[src/rtl/colision_vehiculos_pkg.sv]
// Shared constants for the frog game: game-state codes, bus widths and the
// collision FSM state encoding. The ESTADO_* codes are common to the
// vehicle-level generator, this collision block and the game FSM.
package colision_vehiculos_pkg;

    localparam int CLV_DATAWIDTH_BUS    = 8;
    localparam int CLV_DATAWIDTH_ESTADO = 3;
    localparam int CLV_DATAWIDTH_VIDAS  = 2;
    localparam int CLV_FILA_W           = 3;
    localparam int CLV_COL_W            = 3;

    // Rows 0..5 carry traffic; rows 6 and 7 are safe ground.
    localparam logic [CLV_FILA_W-1:0] CLV_FILAS_CARRIL = 3'd6;

    localparam logic [CLV_DATAWIDTH_VIDAS-1:0]  CLV_VIDAS_INI     = 2'd3;
    localparam logic [CLV_DATAWIDTH_ESTADO-1:0] CLV_ESTADO_INICIO = 3'b000;
    localparam logic [CLV_DATAWIDTH_ESTADO-1:0] CLV_ESTADO_JUEGO  = 3'b001;

    typedef enum logic [2:0] {
        ST_IDLE   = 3'd0,
        ST_ARMADO = 3'd1,
        ST_CHOQUE = 3'd2,
        ST_GRACIA = 3'd3,
        ST_FIN    = 3'd4
    } clv_estado_t;

    // Life counter decrement that never wraps below zero.
    function automatic logic [CLV_DATAWIDTH_VIDAS-1:0] vidas_dec_sat(
        input logic [CLV_DATAWIDTH_VIDAS-1:0] v
    );
        if (v == '0) begin
            return '0;
        end
        return v - 1'b1;
    endfunction

endpackage

[src/rtl/colision_vehiculos_if.sv]
// Bundle of lane buses, frog position, game state and collision results
// exchanged between the game top level and the collision block.
interface colision_vehiculos_if import colision_vehiculos_pkg::*; ();

    logic [CLV_DATAWIDTH_BUS-1:0]    CLV_REG_0_IN;
    logic [CLV_DATAWIDTH_BUS-1:0]    CLV_REG_1_IN;
    logic [CLV_DATAWIDTH_BUS-1:0]    CLV_REG_2_IN;
    logic [CLV_DATAWIDTH_BUS-1:0]    CLV_REG_3_IN;
    logic [CLV_DATAWIDTH_BUS-1:0]    CLV_REG_4_IN;
    logic [CLV_DATAWIDTH_BUS-1:0]    CLV_REG_5_IN;
    logic [CLV_FILA_W-1:0]           CLV_RANA_FILA_IN;
    logic [CLV_COL_W-1:0]            CLV_RANA_COL_IN;
    logic [CLV_DATAWIDTH_ESTADO-1:0] CLV_ESTADO_IN;
    logic                            CLV_CN_IN;
    logic                            CLV_CHOQUE_OUT;
    logic [CLV_DATAWIDTH_VIDAS-1:0]  CLV_VIDAS_OUT;
    logic                            CLV_GAMEOVER_OUT;

    modport master (
        output CLV_REG_0_IN, CLV_REG_1_IN, CLV_REG_2_IN,
        output CLV_REG_3_IN, CLV_REG_4_IN, CLV_REG_5_IN,
        output CLV_RANA_FILA_IN, CLV_RANA_COL_IN, CLV_ESTADO_IN, CLV_CN_IN,
        input  CLV_CHOQUE_OUT, CLV_VIDAS_OUT, CLV_GAMEOVER_OUT
    );

    modport slave (
        input  CLV_REG_0_IN, CLV_REG_1_IN, CLV_REG_2_IN,
        input  CLV_REG_3_IN, CLV_REG_4_IN, CLV_REG_5_IN,
        input  CLV_RANA_FILA_IN, CLV_RANA_COL_IN, CLV_ESTADO_IN, CLV_CN_IN,
        output CLV_CHOQUE_OUT, CLV_VIDAS_OUT, CLV_GAMEOVER_OUT
    );

endinterface

[src/rtl/colision_vehiculos_selector.sv]
// Lane lookup: picks the lane bus of the frog's row, selects the frog's
// column and registers the result. Safe rows (6, 7) never report a hit.
module colision_vehiculos_selector
    import colision_vehiculos_pkg::*;
#(
    parameter int DATAWIDTH_BUS = CLV_DATAWIDTH_BUS
) (
    input  logic                             clk,
    input  logic                             rst,
    input  logic [DATAWIDTH_BUS-1:0]         reg_0,
    input  logic [DATAWIDTH_BUS-1:0]         reg_1,
    input  logic [DATAWIDTH_BUS-1:0]         reg_2,
    input  logic [DATAWIDTH_BUS-1:0]         reg_3,
    input  logic [DATAWIDTH_BUS-1:0]         reg_4,
    input  logic [DATAWIDTH_BUS-1:0]         reg_5,
    input  logic [CLV_FILA_W-1:0]            fila,
    input  logic [$clog2(DATAWIDTH_BUS)-1:0] col,
    output logic                             hit_p1
);

    logic [DATAWIDTH_BUS-1:0] lane_sel_p0;
    logic                     fila_valida_p0;
    logic                     hit_p0;

    // Row mux and column pick, qualified by the row being a traffic lane.
    always_comb begin
        lane_sel_p0 = '0;
        case (fila)
            3'd0:    lane_sel_p0 = reg_0;
            3'd1:    lane_sel_p0 = reg_1;
            3'd2:    lane_sel_p0 = reg_2;
            3'd3:    lane_sel_p0 = reg_3;
            3'd4:    lane_sel_p0 = reg_4;
            3'd5:    lane_sel_p0 = reg_5;
            default: lane_sel_p0 = '0;
        endcase
        fila_valida_p0 = (fila < CLV_FILAS_CARRIL);
        hit_p0         = fila_valida_p0 & lane_sel_p0[col];
    end

    // p0 -> p1: registered hit feeding the collision FSM.
    always_ff @(posedge clk) begin
        if (rst) begin
            hit_p1 <= 1'b0;
        end else begin
            hit_p1 <= hit_p0;
        end
    end

endmodule

[src/rtl/colision_vehiculos.sv]
// Frog/vehicle collision detector. Looks up the frog cell in the lane buses,
// emits a one-cycle collision pulse, opens a grace window of CN ticks,
// keeps the life counter and flags game over.
module colision_vehiculos
    import colision_vehiculos_pkg::*;
#(
    parameter int                              DATAWIDTH_BUS    = CLV_DATAWIDTH_BUS,
    parameter int                              DATAWIDTH_ESTADO = CLV_DATAWIDTH_ESTADO,
    parameter int                              DATAWIDTH_VIDAS  = CLV_DATAWIDTH_VIDAS,
    parameter logic [DATAWIDTH_VIDAS-1:0]      VIDAS_INI        = CLV_VIDAS_INI,
    parameter int                              GRACE_TICKS      = 4,
    parameter logic [DATAWIDTH_ESTADO-1:0]     ESTADO_INICIO    = CLV_ESTADO_INICIO,
    parameter logic [DATAWIDTH_ESTADO-1:0]     ESTADO_JUEGO     = CLV_ESTADO_JUEGO
) (
    input  logic                 CLV_CLOCK,
    input  logic                 CLV_RESET,
    colision_vehiculos_if.slave  bus
);

    localparam int CNT_W = 4;

    clv_estado_t                state, state_next;
    logic                       hit_p1;
    logic [DATAWIDTH_VIDAS-1:0] vidas;
    logic [CNT_W-1:0]           cnt;
    logic                       gameover;
    logic                       choque;
    logic                       vidas_dec;
    logic                       cnt_load;
    logic                       cnt_dec;
    logic                       en_juego;
    logic                       en_inicio;

    colision_vehiculos_selector #(
        .DATAWIDTH_BUS (DATAWIDTH_BUS)
    ) u_selector (
        .clk    (CLV_CLOCK),
        .rst    (CLV_RESET),
        .reg_0  (bus.CLV_REG_0_IN),
        .reg_1  (bus.CLV_REG_1_IN),
        .reg_2  (bus.CLV_REG_2_IN),
        .reg_3  (bus.CLV_REG_3_IN),
        .reg_4  (bus.CLV_REG_4_IN),
        .reg_5  (bus.CLV_REG_5_IN),
        .fila   (bus.CLV_RANA_FILA_IN),
        .col    (bus.CLV_RANA_COL_IN),
        .hit_p1 (hit_p1)
    );

    assign en_juego  = (bus.CLV_ESTADO_IN == ESTADO_JUEGO);
    assign en_inicio = (bus.CLV_ESTADO_IN == ESTADO_INICIO);

    // p1 -> p2: next-state and control decode acting on the registered hit.
    always_comb begin
        state_next = state;
        choque     = 1'b0;
        vidas_dec  = 1'b0;
        cnt_load   = 1'b0;
        cnt_dec    = 1'b0;
        case (state)
            ST_IDLE: begin
                if (en_juego) state_next = ST_ARMADO;
            end
            ST_ARMADO: begin
                // Leaving play takes precedence so a paused game never scores a hit.
                if (!en_juego)   state_next = ST_IDLE;
                else if (hit_p1) state_next = ST_CHOQUE;
            end
            ST_CHOQUE: begin
                choque    = 1'b1;
                vidas_dec = 1'b1;
                if (vidas == DATAWIDTH_VIDAS'(1)) begin
                    state_next = ST_FIN;
                end else begin
                    state_next = ST_GRACIA;
                    cnt_load   = 1'b1;
                end
            end
            ST_GRACIA: begin
                // hit_p1 is deliberately ignored while invulnerable.
                if (!en_juego) begin
                    state_next = ST_IDLE;
                end else if (bus.CLV_CN_IN) begin
                    if (cnt == CNT_W'(1)) state_next = ST_ARMADO;
                    else                  cnt_dec    = 1'b1;
                end
            end
            ST_FIN: begin
                state_next = ST_FIN;
            end
            default: begin
                state_next = ST_IDLE;
            end
        endcase
        // A new game restarts the block from any state.
        if (en_inicio) state_next = ST_IDLE;
    end

    // State, life counter, grace counter and game-over flag registers.
    always_ff @(posedge CLV_CLOCK) begin
        if (CLV_RESET) begin
            state    <= ST_IDLE;
            vidas    <= VIDAS_INI;
            cnt      <= '0;
            gameover <= 1'b0;
        end else begin
            state <= state_next;
            if (en_inicio)      vidas <= VIDAS_INI;
            else if (vidas_dec) vidas <= vidas_dec_sat(vidas);
            if (state_next != ST_GRACIA) cnt <= '0;
            else if (cnt_load)           cnt <= CNT_W'(GRACE_TICKS);
            else if (cnt_dec)            cnt <= cnt - 1'b1;
            gameover <= (state_next == ST_FIN);
        end
    end

    assign bus.CLV_CHOQUE_OUT   = choque;
    assign bus.CLV_VIDAS_OUT    = vidas;
    assign bus.CLV_GAMEOVER_OUT = gameover;

endmodule

[src/flat_wrapper.sv]
// flat-port wrapper written by rule: the top's interface ports become plain ports
module colision_vehiculos_flat import colision_vehiculos_pkg::*;
#(
    parameter int                              DATAWIDTH_BUS    = CLV_DATAWIDTH_BUS,
    parameter int                              DATAWIDTH_ESTADO = CLV_DATAWIDTH_ESTADO,
    parameter int                              DATAWIDTH_VIDAS  = CLV_DATAWIDTH_VIDAS,
    parameter logic [DATAWIDTH_VIDAS-1:0]      VIDAS_INI        = CLV_VIDAS_INI,
    parameter int                              GRACE_TICKS      = 4,
    parameter logic [DATAWIDTH_ESTADO-1:0]     ESTADO_INICIO    = CLV_ESTADO_INICIO,
    parameter logic [DATAWIDTH_ESTADO-1:0]     ESTADO_JUEGO     = CLV_ESTADO_JUEGO
)
  (CLV_CLOCK, CLV_RESET, bus_CLV_REG_0_IN, bus_CLV_REG_1_IN, bus_CLV_REG_2_IN, bus_CLV_REG_3_IN, bus_CLV_REG_4_IN, bus_CLV_REG_5_IN, bus_CLV_RANA_FILA_IN, bus_CLV_RANA_COL_IN, bus_CLV_ESTADO_IN, bus_CLV_CN_IN, bus_CLV_CHOQUE_OUT, bus_CLV_VIDAS_OUT, bus_CLV_GAMEOVER_OUT);
  colision_vehiculos_if bus_i ();
  input  logic CLV_CLOCK;
  input  logic CLV_RESET;
  input wire logic [$bits(bus_i.CLV_REG_0_IN)-1:0] bus_CLV_REG_0_IN;
  input wire logic [$bits(bus_i.CLV_REG_1_IN)-1:0] bus_CLV_REG_1_IN;
  input wire logic [$bits(bus_i.CLV_REG_2_IN)-1:0] bus_CLV_REG_2_IN;
  input wire logic [$bits(bus_i.CLV_REG_3_IN)-1:0] bus_CLV_REG_3_IN;
  input wire logic [$bits(bus_i.CLV_REG_4_IN)-1:0] bus_CLV_REG_4_IN;
  input wire logic [$bits(bus_i.CLV_REG_5_IN)-1:0] bus_CLV_REG_5_IN;
  input wire logic [$bits(bus_i.CLV_RANA_FILA_IN)-1:0] bus_CLV_RANA_FILA_IN;
  input wire logic [$bits(bus_i.CLV_RANA_COL_IN)-1:0] bus_CLV_RANA_COL_IN;
  input wire logic [$bits(bus_i.CLV_ESTADO_IN)-1:0] bus_CLV_ESTADO_IN;
  input wire logic [$bits(bus_i.CLV_CN_IN)-1:0] bus_CLV_CN_IN;
  output wire logic [$bits(bus_i.CLV_CHOQUE_OUT)-1:0] bus_CLV_CHOQUE_OUT;
  output wire logic [$bits(bus_i.CLV_VIDAS_OUT)-1:0] bus_CLV_VIDAS_OUT;
  output wire logic [$bits(bus_i.CLV_GAMEOVER_OUT)-1:0] bus_CLV_GAMEOVER_OUT;
  assign bus_i.CLV_REG_0_IN = bus_CLV_REG_0_IN;
  assign bus_i.CLV_REG_1_IN = bus_CLV_REG_1_IN;
  assign bus_i.CLV_REG_2_IN = bus_CLV_REG_2_IN;
  assign bus_i.CLV_REG_3_IN = bus_CLV_REG_3_IN;
  assign bus_i.CLV_REG_4_IN = bus_CLV_REG_4_IN;
  assign bus_i.CLV_REG_5_IN = bus_CLV_REG_5_IN;
  assign bus_i.CLV_RANA_FILA_IN = bus_CLV_RANA_FILA_IN;
  assign bus_i.CLV_RANA_COL_IN = bus_CLV_RANA_COL_IN;
  assign bus_i.CLV_ESTADO_IN = bus_CLV_ESTADO_IN;
  assign bus_i.CLV_CN_IN = bus_CLV_CN_IN;
  assign bus_CLV_CHOQUE_OUT = bus_i.CLV_CHOQUE_OUT;
  assign bus_CLV_VIDAS_OUT = bus_i.CLV_VIDAS_OUT;
  assign bus_CLV_GAMEOVER_OUT = bus_i.CLV_GAMEOVER_OUT;
  colision_vehiculos #(.DATAWIDTH_BUS(DATAWIDTH_BUS), .DATAWIDTH_ESTADO(DATAWIDTH_ESTADO), .DATAWIDTH_VIDAS(DATAWIDTH_VIDAS), .VIDAS_INI(VIDAS_INI), .GRACE_TICKS(GRACE_TICKS), .ESTADO_INICIO(ESTADO_INICIO), .ESTADO_JUEGO(ESTADO_JUEGO)) u_core (.CLV_CLOCK(CLV_CLOCK), .CLV_RESET(CLV_RESET), .bus(bus_i));
endmodule
[config.mk]
export PLATFORM = asap7
export DESIGN_NAME = colision_vehiculos_flat
export DESIGN_NICKNAME = d
export VERILOG_FILES = /design/src/rtl/colision_vehiculos_pkg.sv /design/src/rtl/colision_vehiculos_if.sv /design/src/rtl/colision_vehiculos_selector.sv /design/src/rtl/colision_vehiculos.sv /design/src/flat_wrapper.sv
export SDC_FILE = /design/constraint.sdc
export NUM_CORES = 1
export LEC_CHECK = 0
export BUFFER_PORTS_ARGS = -buffer_cell BUFx2_ASAP7_75t_R
export CELL_PAD_IN_SITES_DETAIL_PLACEMENT = 0
export CELL_PAD_IN_SITES_GLOBAL_PLACEMENT = 2
export CORE_MARGIN = 1
export CORE_UTILIZATION = 27
export CORNER = WC
export DETAILED_ROUTE_END_ITERATION = 8
export PLACE_DENSITY_LB_ADDON = 0.1
export SKIP_CTS_REPAIR_TIMING = 1
export SLEW_MARGIN = 20
export SYNTH_ARGS = -nofsm -noshare
export SYNTH_HDL_FRONTEND = slang
export SYNTH_SLANG_ARGS = --single-unit
[constraint.sdc]
# times in ps, capacitances in fF
create_clock -name CLV_CLOCK -period 1115 [get_ports CLV_CLOCK]
set_input_delay 223 -clock CLV_CLOCK [delete_from_list [all_inputs] [get_ports CLV_CLOCK]]
set_output_delay 223 -clock CLV_CLOCK [all_outputs]
set_load 5 [all_outputs]
-- Word-level counts from Yosys, hierarchy flattened
Index checks and enable logic that the tools add are counted.
- register bits: 11
- input bits: 60
- output and inout bits: 4
- logic and storage cells: 60
- $add $sub $neg: 2
- $lt $le $gt $ge: 2
- equal/unequal tests: 14
- mux-type cells: 27
- bitwise logic cells: 1
- reductions and logical operators: 8
- operators with widths (operator ; number):
    $pmux W8 S6 ; 1
    $mux W3 ; 10
    $pmux W3 S5 ; 1
    $eq A3 B2 Y1 const B ; 4
    $eq A3 B3 Y1 const B ; 4
    $mux W1 ; 12
    $eq A3 B1 Y1 const B ; 3
    $logic_not A3 Y1 ; 3
    $eq A4 B1 Y1 const B ; 1
    $lt A3 B4 Y1 const B ; 1
    $mux W2 ; 2
    $reduce_or A2 Y1 ; 2
    $sub A4 B1 Y4 const B ; 1
    $bmux W1 S3 ; 1
    $lt A3 B3 Y1 const B ; 1
    $ne A3 B2 Y1 const B ; 1
    $reduce_or A3 Y1 ; 1
    $eq A2 B1 Y1 const B ; 1
    $logic_not A2 Y1 ; 1
    $reduce_bool A2 Y1 ; 1
    $sub A2 B1 Y2 const B ; 1
    $and A1 B1 Y1 ; 1

-- Logic depth before layout (Yosys ltp)
Gate-level depths: netlist (run 1).
- depth after elaboration: 8
- depth in mapped cells: 8
- depth with buffers taken out: 6

-- Modules after synthesis
From an unflattened synthesis (run 1), not the netlist that was laid out.
- cell total of the unflattened synthesis: 156
- area, all modules: 16.811 sq um
- by module, submodules not included (module ; times used ; cells each ; area each (sq um) ; seq. area each (sq um)):
    colision_vehiculos_selector ; 1 ; 90 ; 9.112 ; 0.292
    colision_vehiculos ; 1 ; 66 ; 7.698 ; 2.624

-- Worst setup path before layout (run 1)
Ideal clock, no wire load.
- path kind: input to register
- from: in bus_CLV_RANA_FILA_IN[0]
- to: reg u_core.u_selector.hit_p1
- arrival: 520.2 ps
- slack: 584.8 ps
- stages on the path: 7
- path buffers: 1
- path through: BUFx6f > AND2x4 > AO21x1 > AO32x1 > OR4x1 > OA211x2 > OA221x2
- word-level cells in the longest chain between the ends: 5
- elaborated cells between the ends (all ways): 11
- classes of those cells: order compare (1); eq/ne (5); mux (3); bitwise (1); reduce/logical (1)
- RTL lines (item ; RTL line ; source):
    start: declaration ; flat_wrapper.sv:22 ; input wire logic [$bits(bus_i.CLV_RANA_FILA_IN)-1:0] bus_CLV_RANA_FILA_IN;
    $eq A3 B3 Y1, or another cell as far along ; colision_vehiculos_selector.sv:28 ; case (fila)
    $pmux W8 S6 ; colision_vehiculos_selector.sv:28 ;
    $bmux W1 S3 ; colision_vehiculos_selector.sv:38 ; hit_p0 = fila_valida_p0 & lane_sel_p0[col];
    $mux W1 (implied by the code) ; colision_vehiculos_selector.sv:38 ;
    $and A1 B1 Y1 * ; colision_vehiculos_selector.sv:38 ;
    end signal: assignment ; colision_vehiculos_selector.sv:46 ; hit_p1 <= hit_p0;
    end: declaration ; colision_vehiculos_selector.sv:18 ; output logic hit_p1
Every way passes the cells marked *; elsewhere a longest branch is shown, timed or not. The select of a mux whose other input is x is not followed.
A chain may end at the register's enable or synchronous reset.

-- Worst setup path after layout (run 1)
Ends and elaborated chain as after synthesis.

==> results of run 1 <==
## cell usage in the layout (no fill, tap or decap)
cell type	instances
DFFHQNx1	10
NAND2x1	5
OA21x2	6
OR5x1	2
XNOR2x2	2
AND3x1	13
INVx2	2
OA211x2	6
AND4x1	4
AO21x1	19
NOR2x1	5
BUFx4f	1
AND5x1	1
AOI22x1	2
OR4x1	3
AO221x1	3
AO32x1	7
OR3x1	3
BUFx2	66
AND2x4	1
AO22x1	1
INVx1	14
AOI21x1	3
AND2x2	19
OA221x2	1
OAI21x1	1
## synth_stat cells
cell	number	share of area (%)
AND5x1	1	0.77
BUFx6f	1	0.97
AND3x1	13	7.5
AND2x4	1	0.97
BUFx2	4	1.9
AND4x1	4	2.7
OA211x2	6	4.6
AO32x1	7	5.4
AO21x1	19	11
AOI22x1	2	1.9
OR4x1	3	2.0
AND2x2	19	11
AO221x1	3	2.9
INVx1	14	4.1
OA21x2	6	4.1
NOR2x1	5	2.9
AOI21x1	3	2.3
NAND2x1	5	2.9
AO22x1	1	0.87
DFFHQNx1	10	19
OA221x2	1	1.5
XNOR2x2	2	2.1
INVx2	2	0.77
OR5x1	2	1.5
OAI21x1	1	0.77
OR3x1	3	1.7
BUFx3	2	1.2
## area by class of cell
class                      instances  area [um2]
timing repair buffer              63       4.593
multi-input combinational        107       10.82
tap                               54       1.575
inverter                          16      0.7290
fill                             317       32.97
sequential                        10       2.916
clock buffer                       4      0.3353
## flip-flops by register name, indices dropped and copies added (netlist names)
signal,cells
u_core.state,3
u_core.u_selector.hit_p1,1
u_core.bus.CLV_VIDAS_OUT,2
u_core.cnt,4
## logic make-up after synthesis
| group | synth area share [%] |
|---|---|
| buffers and inverters | 8.897 |
| AOI/OAI and AO/OA | 35.49 |
| xor gates and xnor gates | 2.128 |
| and+or+nand+nor | 34.14 |
| DFF | 19.34 |
## power groups by stage
| stage | combinational, mW | clock (mW) | sequential (mW) |
|---|---|---|---|
| 6_report | 0.00846 | 0.00640 | 0.00857 |
| 5_1_grt | 0.00886 | 0.00692 | 0.00856 |
| 4_1_cts | 0.00850 | 0.00652 | 0.00857 |
| 3_5_place_dp | 0.00848 | 0 | 0.00889 |
| 3_3_place_gp | 0.00852 | 0 | 0.00889 |
| 2_1_floorplan | 0.00526 | 0 | 0.00887 |
## through the flow
stage               area [um2]  hold slack (ps)  worst slack [ps]  util [%]
floorplan                15.08            90.76             584.8         -
detailed placement       20.63            94.38             484.7     38.25
finish                   20.97            96.41             549.2     38.88
CTS                      20.97            95.06             550.7     38.88
global route             20.97            99.59             534.2     38.88
global placement         20.63            95.18             492.6     38.25
## worst max-delay path, stage by stage
cell and delay (ps):
BUFx2 62, INVx2 62, AO21x1 48, AO32x1 48, OR4x1 58, OA211x2 58
OA221x2 54
## how the worst max path moves through the flow
stage | end | slack, ps
detailed placement | u_core.u_selector.hit_p1 | 485
floorplan | u_core.u_selector.hit_p1 | 585
global route | bus_CLV_CHOQUE_OUT | 534
finish | u_core.u_selector.hit_p1 | 549
global placement | u_core.u_selector.hit_p1 | 493
CTS | u_core.u_selector.hit_p1 | 551
## metal layers
metal,global-route usage (%),share of wire (%),vias to the layer above
M1,-,-,635
M2,13.74,40,746
M3,9.094,37,98
M4,4.163,14,41
M5,3.190,8.5,0
M6,0,0,0
M7,0,0,-
==> flow_summary.toml, run 1 <==
[clock_tree]
root_buffer = "BUFx2"
cts_buffers = 3
clk_latency_ps = 59
cts_max_path_buffers = 2
cts_num_sinks = 10
cts_tree = "built"
h-tree-depth = 1
clkTransAtPathRegs_ps = 30

[place]
dp.cells = 250
port_buffers = 63
gp_routability_congestion = 0.5359
hpwl_um = 373.5

[power]
pwr-share-clk_pct = 27.3
p_seq_share_pct = 36.6
cellLeakagePower_nw = 247.4
p_switching_mw = 0.006444
internal_power_mw = 0.01674
pwr-share-comb_pct = 36.1
ir_worst_vdd_mv = 0.4389
p_sw_share_pct = 27.50
power_density_mw_per_mm2 = 1118
power.total_mw = 0.02344

[drt]
drc = 0
wl_um = 435
firstDrtPassIters = 3
wl_m2_um = 176
postRouteAntennaNets = 0
wl_per_cell_um = 1.713
wl_m4_um = 60
vias = 1520
drtIter0Drc = 45
viasPerCell = 5.984
m3WireLength_um = 160

[die]
rows = 27
dieHeight_um = 9.472
num_io_pins = 64
core_um2 = 53.93
die_w_um = 9.472
dieArea_um2 = 89.72
start_util_pct = 27.95

[synth]
syn_inst = 140
ys_seq_elements = 10
seq_area_frac_synth_pct = 19.34
yosys_warnings = 1
synth_cell_types = 27
netlist_area_um2 = 15.08
synth_nets = 200
avgSynthCellArea_um2 = 0.1077

[cells_and_area]
drive_above_1_share_pct = 52.00
syn_to_final_growth_pct = 39.07
antennaDiodeCount = 0
final_cells = 254
final_nets = 261

[sta]
period_minus_slack_ps = 565.8
rsz0062_at_grt = "false"
fin_setup_tns_ps = 0
min_period_over_period_pct = 50.74
setup-violations-final = 0
slew_viol_final = 0
max_freq_mhz = 1767
clock_skew_ps = 4.360
worstMarginPinSlew_ps = 113.7
timing.slew.headroom_pct = 64.48
final_hold_viol_count = 0

[worst_setup_path]
critical_path.startpoint = "bus_CLV_RANA_FILA_IN[0]"
cp-start-kind = "input port"
crit-reg2reg-launch = "u_core.state[1]"
crit_fanout = 19
path_class = "input port to register"
reg2reg_depth = 6
critPathCaptureType = "register"
crit_arrival_ps = 621
r2r_end = "u_core.cnt[1]"
r2r_setup_slack_ps = 715
crit_required_ps = 1170

[hold_path]
holdPathStages = 1
hp-start = "u_core.state[0]"
hold_path_end = "u_core.state[2]"
hp-class = "register to register"

[global_route]
grt_pass1_vias = 1548
grt-ovfl-total = 0
grt_max_degree = 20
track_usage_pct = 6.052
grt_pass1_wl_um = 684

[status]
status = "complete, no violations"

[run]
drv_cap = 0
Note: power is estimated with default switching activity, not from simulation.
==> run 2: changes to the inputs <==
--- a/config.mk
+++ b/config.mk
@@ -9,7 +9,7 @@
 export CELL_PAD_IN_SITES_DETAIL_PLACEMENT = 0
 export CELL_PAD_IN_SITES_GLOBAL_PLACEMENT = 2
 export CORE_MARGIN = 1
-export CORE_UTILIZATION = 27
+export CORE_UTILIZATION = 25
 export CORNER = WC
 export DETAILED_ROUTE_END_ITERATION = 8
 export PLACE_DENSITY_LB_ADDON = 0.1
==> constraint.sdc (replaced) <==
# times in ps, capacitances in fF
create_clock -name CLV_CLOCK -period 530 [get_ports CLV_CLOCK]
set_input_delay 106 -clock CLV_CLOCK [delete_from_list [all_inputs] [get_ports CLV_CLOCK]]
set_output_delay 106 -clock CLV_CLOCK [all_outputs]
set_load 5 [all_outputs]
==> flow_summary.toml, run 2 (synthesized netlist as in run 1, its figures left out) <==
[cells_and_area]
final_nets = 264
stdcell_area_um2 = 21.24
largest_reg_flops = 4
syn_to_final_growth_pct = 40.91
top_register = "u_core.cnt"
nFillCells = 351
layout_common_cells = "BUFx2 (69), AND2x2 (19), AO21x1 (19), INVx1 (14), AND3x1 (13)"
drive_above_1_share_pct = 52.71
final_common_cell = "BUFx2"
antennaDiodeCount = 0

[worst_setup_path]
critPathCaptureType = "output pin"
crit_chain = "INVx1 > AND3x1 > BUFx2"
r2r_setup_slack_ps = 123
path_delay_family = "flip-flops"
crit_arrival_ps = 342
crit-reg2reg-launch = "u_core.state[1]"
r2r_end = "u_core.cnt[1]"
cp_slowest_stage_delay_ps = 110
reg2reg_depth = 6
cp_slowest_cell = "DFFHQNx1"
crit_fanout = 6
path_buf_inv = 2
path_class = "register to output pin"
cp-start-kind = "register"
crit_required_ps = 424

[sta]
clock_skew_ps = 4.703
setup-violations-final = 0
timing.slew.headroom_pct = 73.64
rsz0062_at_grt = "false"
period_minus_slack_ps = 447.6
worstMarginPinSlew_ps = 84.37
final_hold_viol_count = 0
slew_viol_final = 0
hold_ws_ps = 90.92
max_freq_mhz = 2234
fin_setup_tns_ps = 0
min_period_over_period_pct = 84.46

[die]
dieArea_um2 = 95.36
num_io_pins = 64
core_um2 = 58.38
die_w_um = 9.765
dieHeight_um = 9.765
start_util_pct = 25.82
rows = 28

[clock_tree]
root_buffer = "BUFx2"
cts_max_path_buffers = 2
h-tree-depth = 1
cts_tree = "built"
cts_num_sinks = 10
clkTransAtPathRegs_ps = 33
cts_buffers = 3
clk_latency_ps = 59

[hold_path]
holdPathStages = 3
hp-class = "input port to register"
hold_path_end = "u_core.u_selector.hit_p1"
hp-start = "CLV_RESET"

[global_route]
grt_pass1_wl_um = 690
track_usage_pct = 5.598
grt_max_degree = 14
grt_pass1_vias = 1536
grt-ovfl-total = 0

[status]
status = "complete, no violations"

[drt]
drc = 0
wl_per_cell_um = 1.730
vias = 1570
wl_um = 448
drtIter0Drc = 37
viasPerCell = 6.062
postRouteAntennaNets = 0
firstDrtPassIters = 3

[power]
cellLeakagePower_nw = 250.2
ir_worst_vdd_mv = 0.6559
power_density_mw_per_mm2 = 2328

[run]
drv_cap = 0

[place]
hpwl_um = 397.1
gp_routability_congestion = 0.5305
dpl-instance-area_um2 = 20.91
port_buffers = 63
## run 2: worst max-delay path by stage
stage | cells after the start | startpoint | endpoint
after global routing | 3 | u_core.state[1] | bus_CLV_CHOQUE_OUT
after floorplan | 7 | bus_CLV_RANA_FILA_IN[0] | u_core.u_selector.hit_p1
after global placement | 7 | bus_CLV_RANA_FILA_IN[0] | u_core.u_selector.hit_p1
after CTS | 3 | u_core.state[1] | bus_CLV_CHOQUE_OUT
after detailed placement | 7 | bus_CLV_RANA_FILA_IN[1] | u_core.u_selector.hit_p1
final | 3 | u_core.state[1] | bus_CLV_CHOQUE_OUT
## run 2: report_power, final
group	switching (mW)	internal [mW]	leakage (nW)	total (mW)
clock	0.00640	0.00718	4.71	0.0136
combinational	0.00720	0.0105	218	0.0179
sequential	0.000182	0.0178	27.1	0.0180
total	0.0138	0.0354	250	0.0495
## run 2: area by class of cell
type / count / area (um2) / share of cell area [%]
multi-input cells: 107 / 10.82 / 50.93
flip-flops and latches: 10 / 2.916 / 13.73
well taps: 56 / 1.633 / 7.687
repair buffers: 66 / 4.811 / 22.65
inverters: 16 / 0.7290 / 3.432
clock buffers: 4 / 0.3353 / 1.579
## run 2: worst reg2reg max path, delay by kind of cell, from the launching register on
family | cells | stage delay [ps]
AOI/OAI and AO/OA | 3 | 125
DFF | 1 | 110
and+or+nand+nor | 2 | 103
buffers and inverters | 1 | 52
## run 2: routing by layer
layer / vias to the layer above / wire (um) / GRT usage [%]
M7: - / 0 / 0
M6: 0 / 0 / 0
M5: 0 / 40 / 3.254
M4: 34 / 54 / 3.248
M3: 122 / 167 / 8.544
M2: 773 / 186 / 12.86
M1: 641 / - / -
## run 2: per-stage QoR
stage	worst slack, ps	total power, mW	utilization [%]	std cells
floorplan	116.8	0.02952	-	140
global placement	68.21	0.03672	35.81	255
detailed placement	67.38	0.03659	35.81	255
CTS	79.75	0.04982	36.39	259
global route	63.98	0.05141	36.39	259
finish	82.38	0.04946	36.39	259
==> run 3: changes to the inputs <==
--- a/config.mk
+++ b/config.mk
@@ -9,7 +9,7 @@
 export CELL_PAD_IN_SITES_DETAIL_PLACEMENT = 0
 export CELL_PAD_IN_SITES_GLOBAL_PLACEMENT = 2
 export CORE_MARGIN = 1
-export CORE_UTILIZATION = 25
+export CORE_UTILIZATION = 23
 export CORNER = WC
 export DETAILED_ROUTE_END_ITERATION = 8
 export PLACE_DENSITY_LB_ADDON = 0.1
==> constraint.sdc (replaced) <==
# times in ps, capacitances in fF
create_clock -name CLV_CLOCK -period 390 [get_ports CLV_CLOCK]
set_input_delay 78 -clock CLV_CLOCK [delete_from_list [all_inputs] [get_ports CLV_CLOCK]]
set_output_delay 78 -clock CLV_CLOCK [all_outputs]
set_load 5 [all_outputs]
==> flow_summary.toml, run 3 (synthesized netlist as in run 1, its figures left out) <==
[drt]
postRouteAntennaNets = 0
wl_m2_um = 195
wl_um = 463
top_layer_used = "M5"
viasPerCell = 5.824
drc = 0
m3WireLength_um = 182
wl_m4_um = 50
drtIter0Drc = 39
firstDrtPassIters = 2
wl_per_cell_um = 1.630
vias = 1654

[power]
p_switching_mw = 0.01897
ir_worst_vdd_mv = 0.9207
cellLeakagePower_nw = 291.4
power_density_mw_per_mm2 = 2988
p_seq_share_pct = 35.1
power.total_mw = 0.06961
internal_power_mw = 0.05035
pwr-share-clk_pct = 25.8
p_sw_share_pct = 27.26
pwr-share-comb_pct = 39.1

[global_route]
grt_pass1_vias = 1691
grt_pass1_wl_um = 732
track_usage_pct = 5.634
grt_max_degree = 14
grt-ovfl-total = 0

[worst_setup_path]
critPathCaptureType = "output pin"
cp-start-kind = "register"
crit_arrival_ps = 298
path_buf_inv = 3
crit_required_ps = 312
crit_fanout = 3
crit-reg2reg-launch = "u_core.state[1]"
crit_top_cell = "BUFx2"
path_delay_family = "buffers and inverters"
path_class = "register to output pin"
critical_path.startpoint = "u_core.state[0]"
cp_slowest_cell = "DFFHQNx1"
cp_slowest_stage_delay_ps = 83
crit_chain = "BUFx2 > AND3x1 > BUFx2 > BUFx3"

[clock_tree]
h-tree-depth = 1
cts_num_sinks = 10
root_buffer = "BUFx2"
cts_max_path_buffers = 2
cts_buffers = 3
clk_latency_ps = 59
clkTransAtPathRegs_ps = 32
cts_tree = "built"

[place]
dp.cells = 277
dp_slack_ps = -19.71
gp_routability_congestion = 0.5365
port_buffers = 63
dpl-instance-area_um2 = 22.73
hpwl_um = 408.7

[sta]
final_hold_viol_count = 0
worstMarginPinSlew_ps = 70.23
rsz0062_at_grt = "false"
period_minus_slack_ps = 376.1
timing.slew.headroom_pct = 78.05
max_freq_mhz = 2659
fin_setup_tns_ps = 0
setup-violations-final = 0
slew_viol_final = 0
clock_skew_ps = 4.656
min_period_over_period_pct = 96.44
layout_setup_ws_ps = 13.88

[cells_and_area]
syn_to_final_growth_pct = 54.54
top_register = "u_core.cnt"
final_cells = 284
drive_above_1_share_pct = 57.96
largest_reg_flops = 4
layout_common_cells = "BUFx2 (87), AND2x2 (19), AO21x1 (19), INVx1 (13), AND3x1 (13)"
antennaDiodeCount = 0
final_common_cell = "BUFx2"
final_nets = 287
stdcell_area_um2 = 23.30

[die]
dieHeight_um = 10.10
start_util_pct = 23.93
dieArea_um2 = 101.9
rows = 29
num_io_pins = 64
die_w_um = 10.10
core_um2 = 63.00

[run]
drv_cap = 0

[status]
status = "complete, no violations"

[hold_path]
hp-start = "CLV_RESET"
hp-class = "input port to register"
## run 3: final timing paths
check                           endpoint  slack, ps  depth (start not counted)
min reg2reg  u_core.bus.CLV_VIDAS_OUT[1]        101                          2
max                   bus_CLV_CHOQUE_OUT         14                          4
min             u_core.u_selector.hit_p1         64                          3
max reg2reg                u_core.cnt[3]         14                          6
## run 3: area by class of cell
type / count / area (um2)
inverters: 16 / 0.7436
clock buffers: 4 / 0.3353
fillers: 372 / 39.70
multi-input cells: 107 / 10.82
repair buffers: 89 / 6.794
well taps: 58 / 1.691
flip-flops and latches: 10 / 2.916
## run 3: per-stage QoR
step | utilization (%) | hold slack, ps
2_1_floorplan | - | 90.76
3_3_place_gp | 36.08 | 100.2
3_5_place_dp | 36.08 | 101.6
4_1_cts | 36.61 | 65.26
5_1_grt | 36.98 | 63.89
6_report | 36.98 | 64.46
## run 3: worst register-to-register path, delay by kind of cell (launching register included)
family / cells / stage delay (ps)
buffers and inverters: 1 / 46
AOI/OAI and AO/OA: 2 / 112
DFF: 1 / 89
and+or+nand+nor: 3 / 130
## run 3: per-layer routing
metal  vias up  track usage, %
M7           -               0
M1         687               -
M3         114           9.287
M4          33           2.839
M5           0           2.282
M6           0               0
M2         820           13.44
## run 3: power groups by stage
stage,clock network (mW),logic [mW],registers (mW)
2_1_floorplan,0,0.0147,0.0253
3_3_place_gp,0,0.0272,0.0253
3_5_place_dp,0,0.0272,0.0253
4_1_cts,0.0183,0.0273,0.0244
5_1_grt,0.0192,0.0285,0.0244
6_report,0.0180,0.0272,0.0244
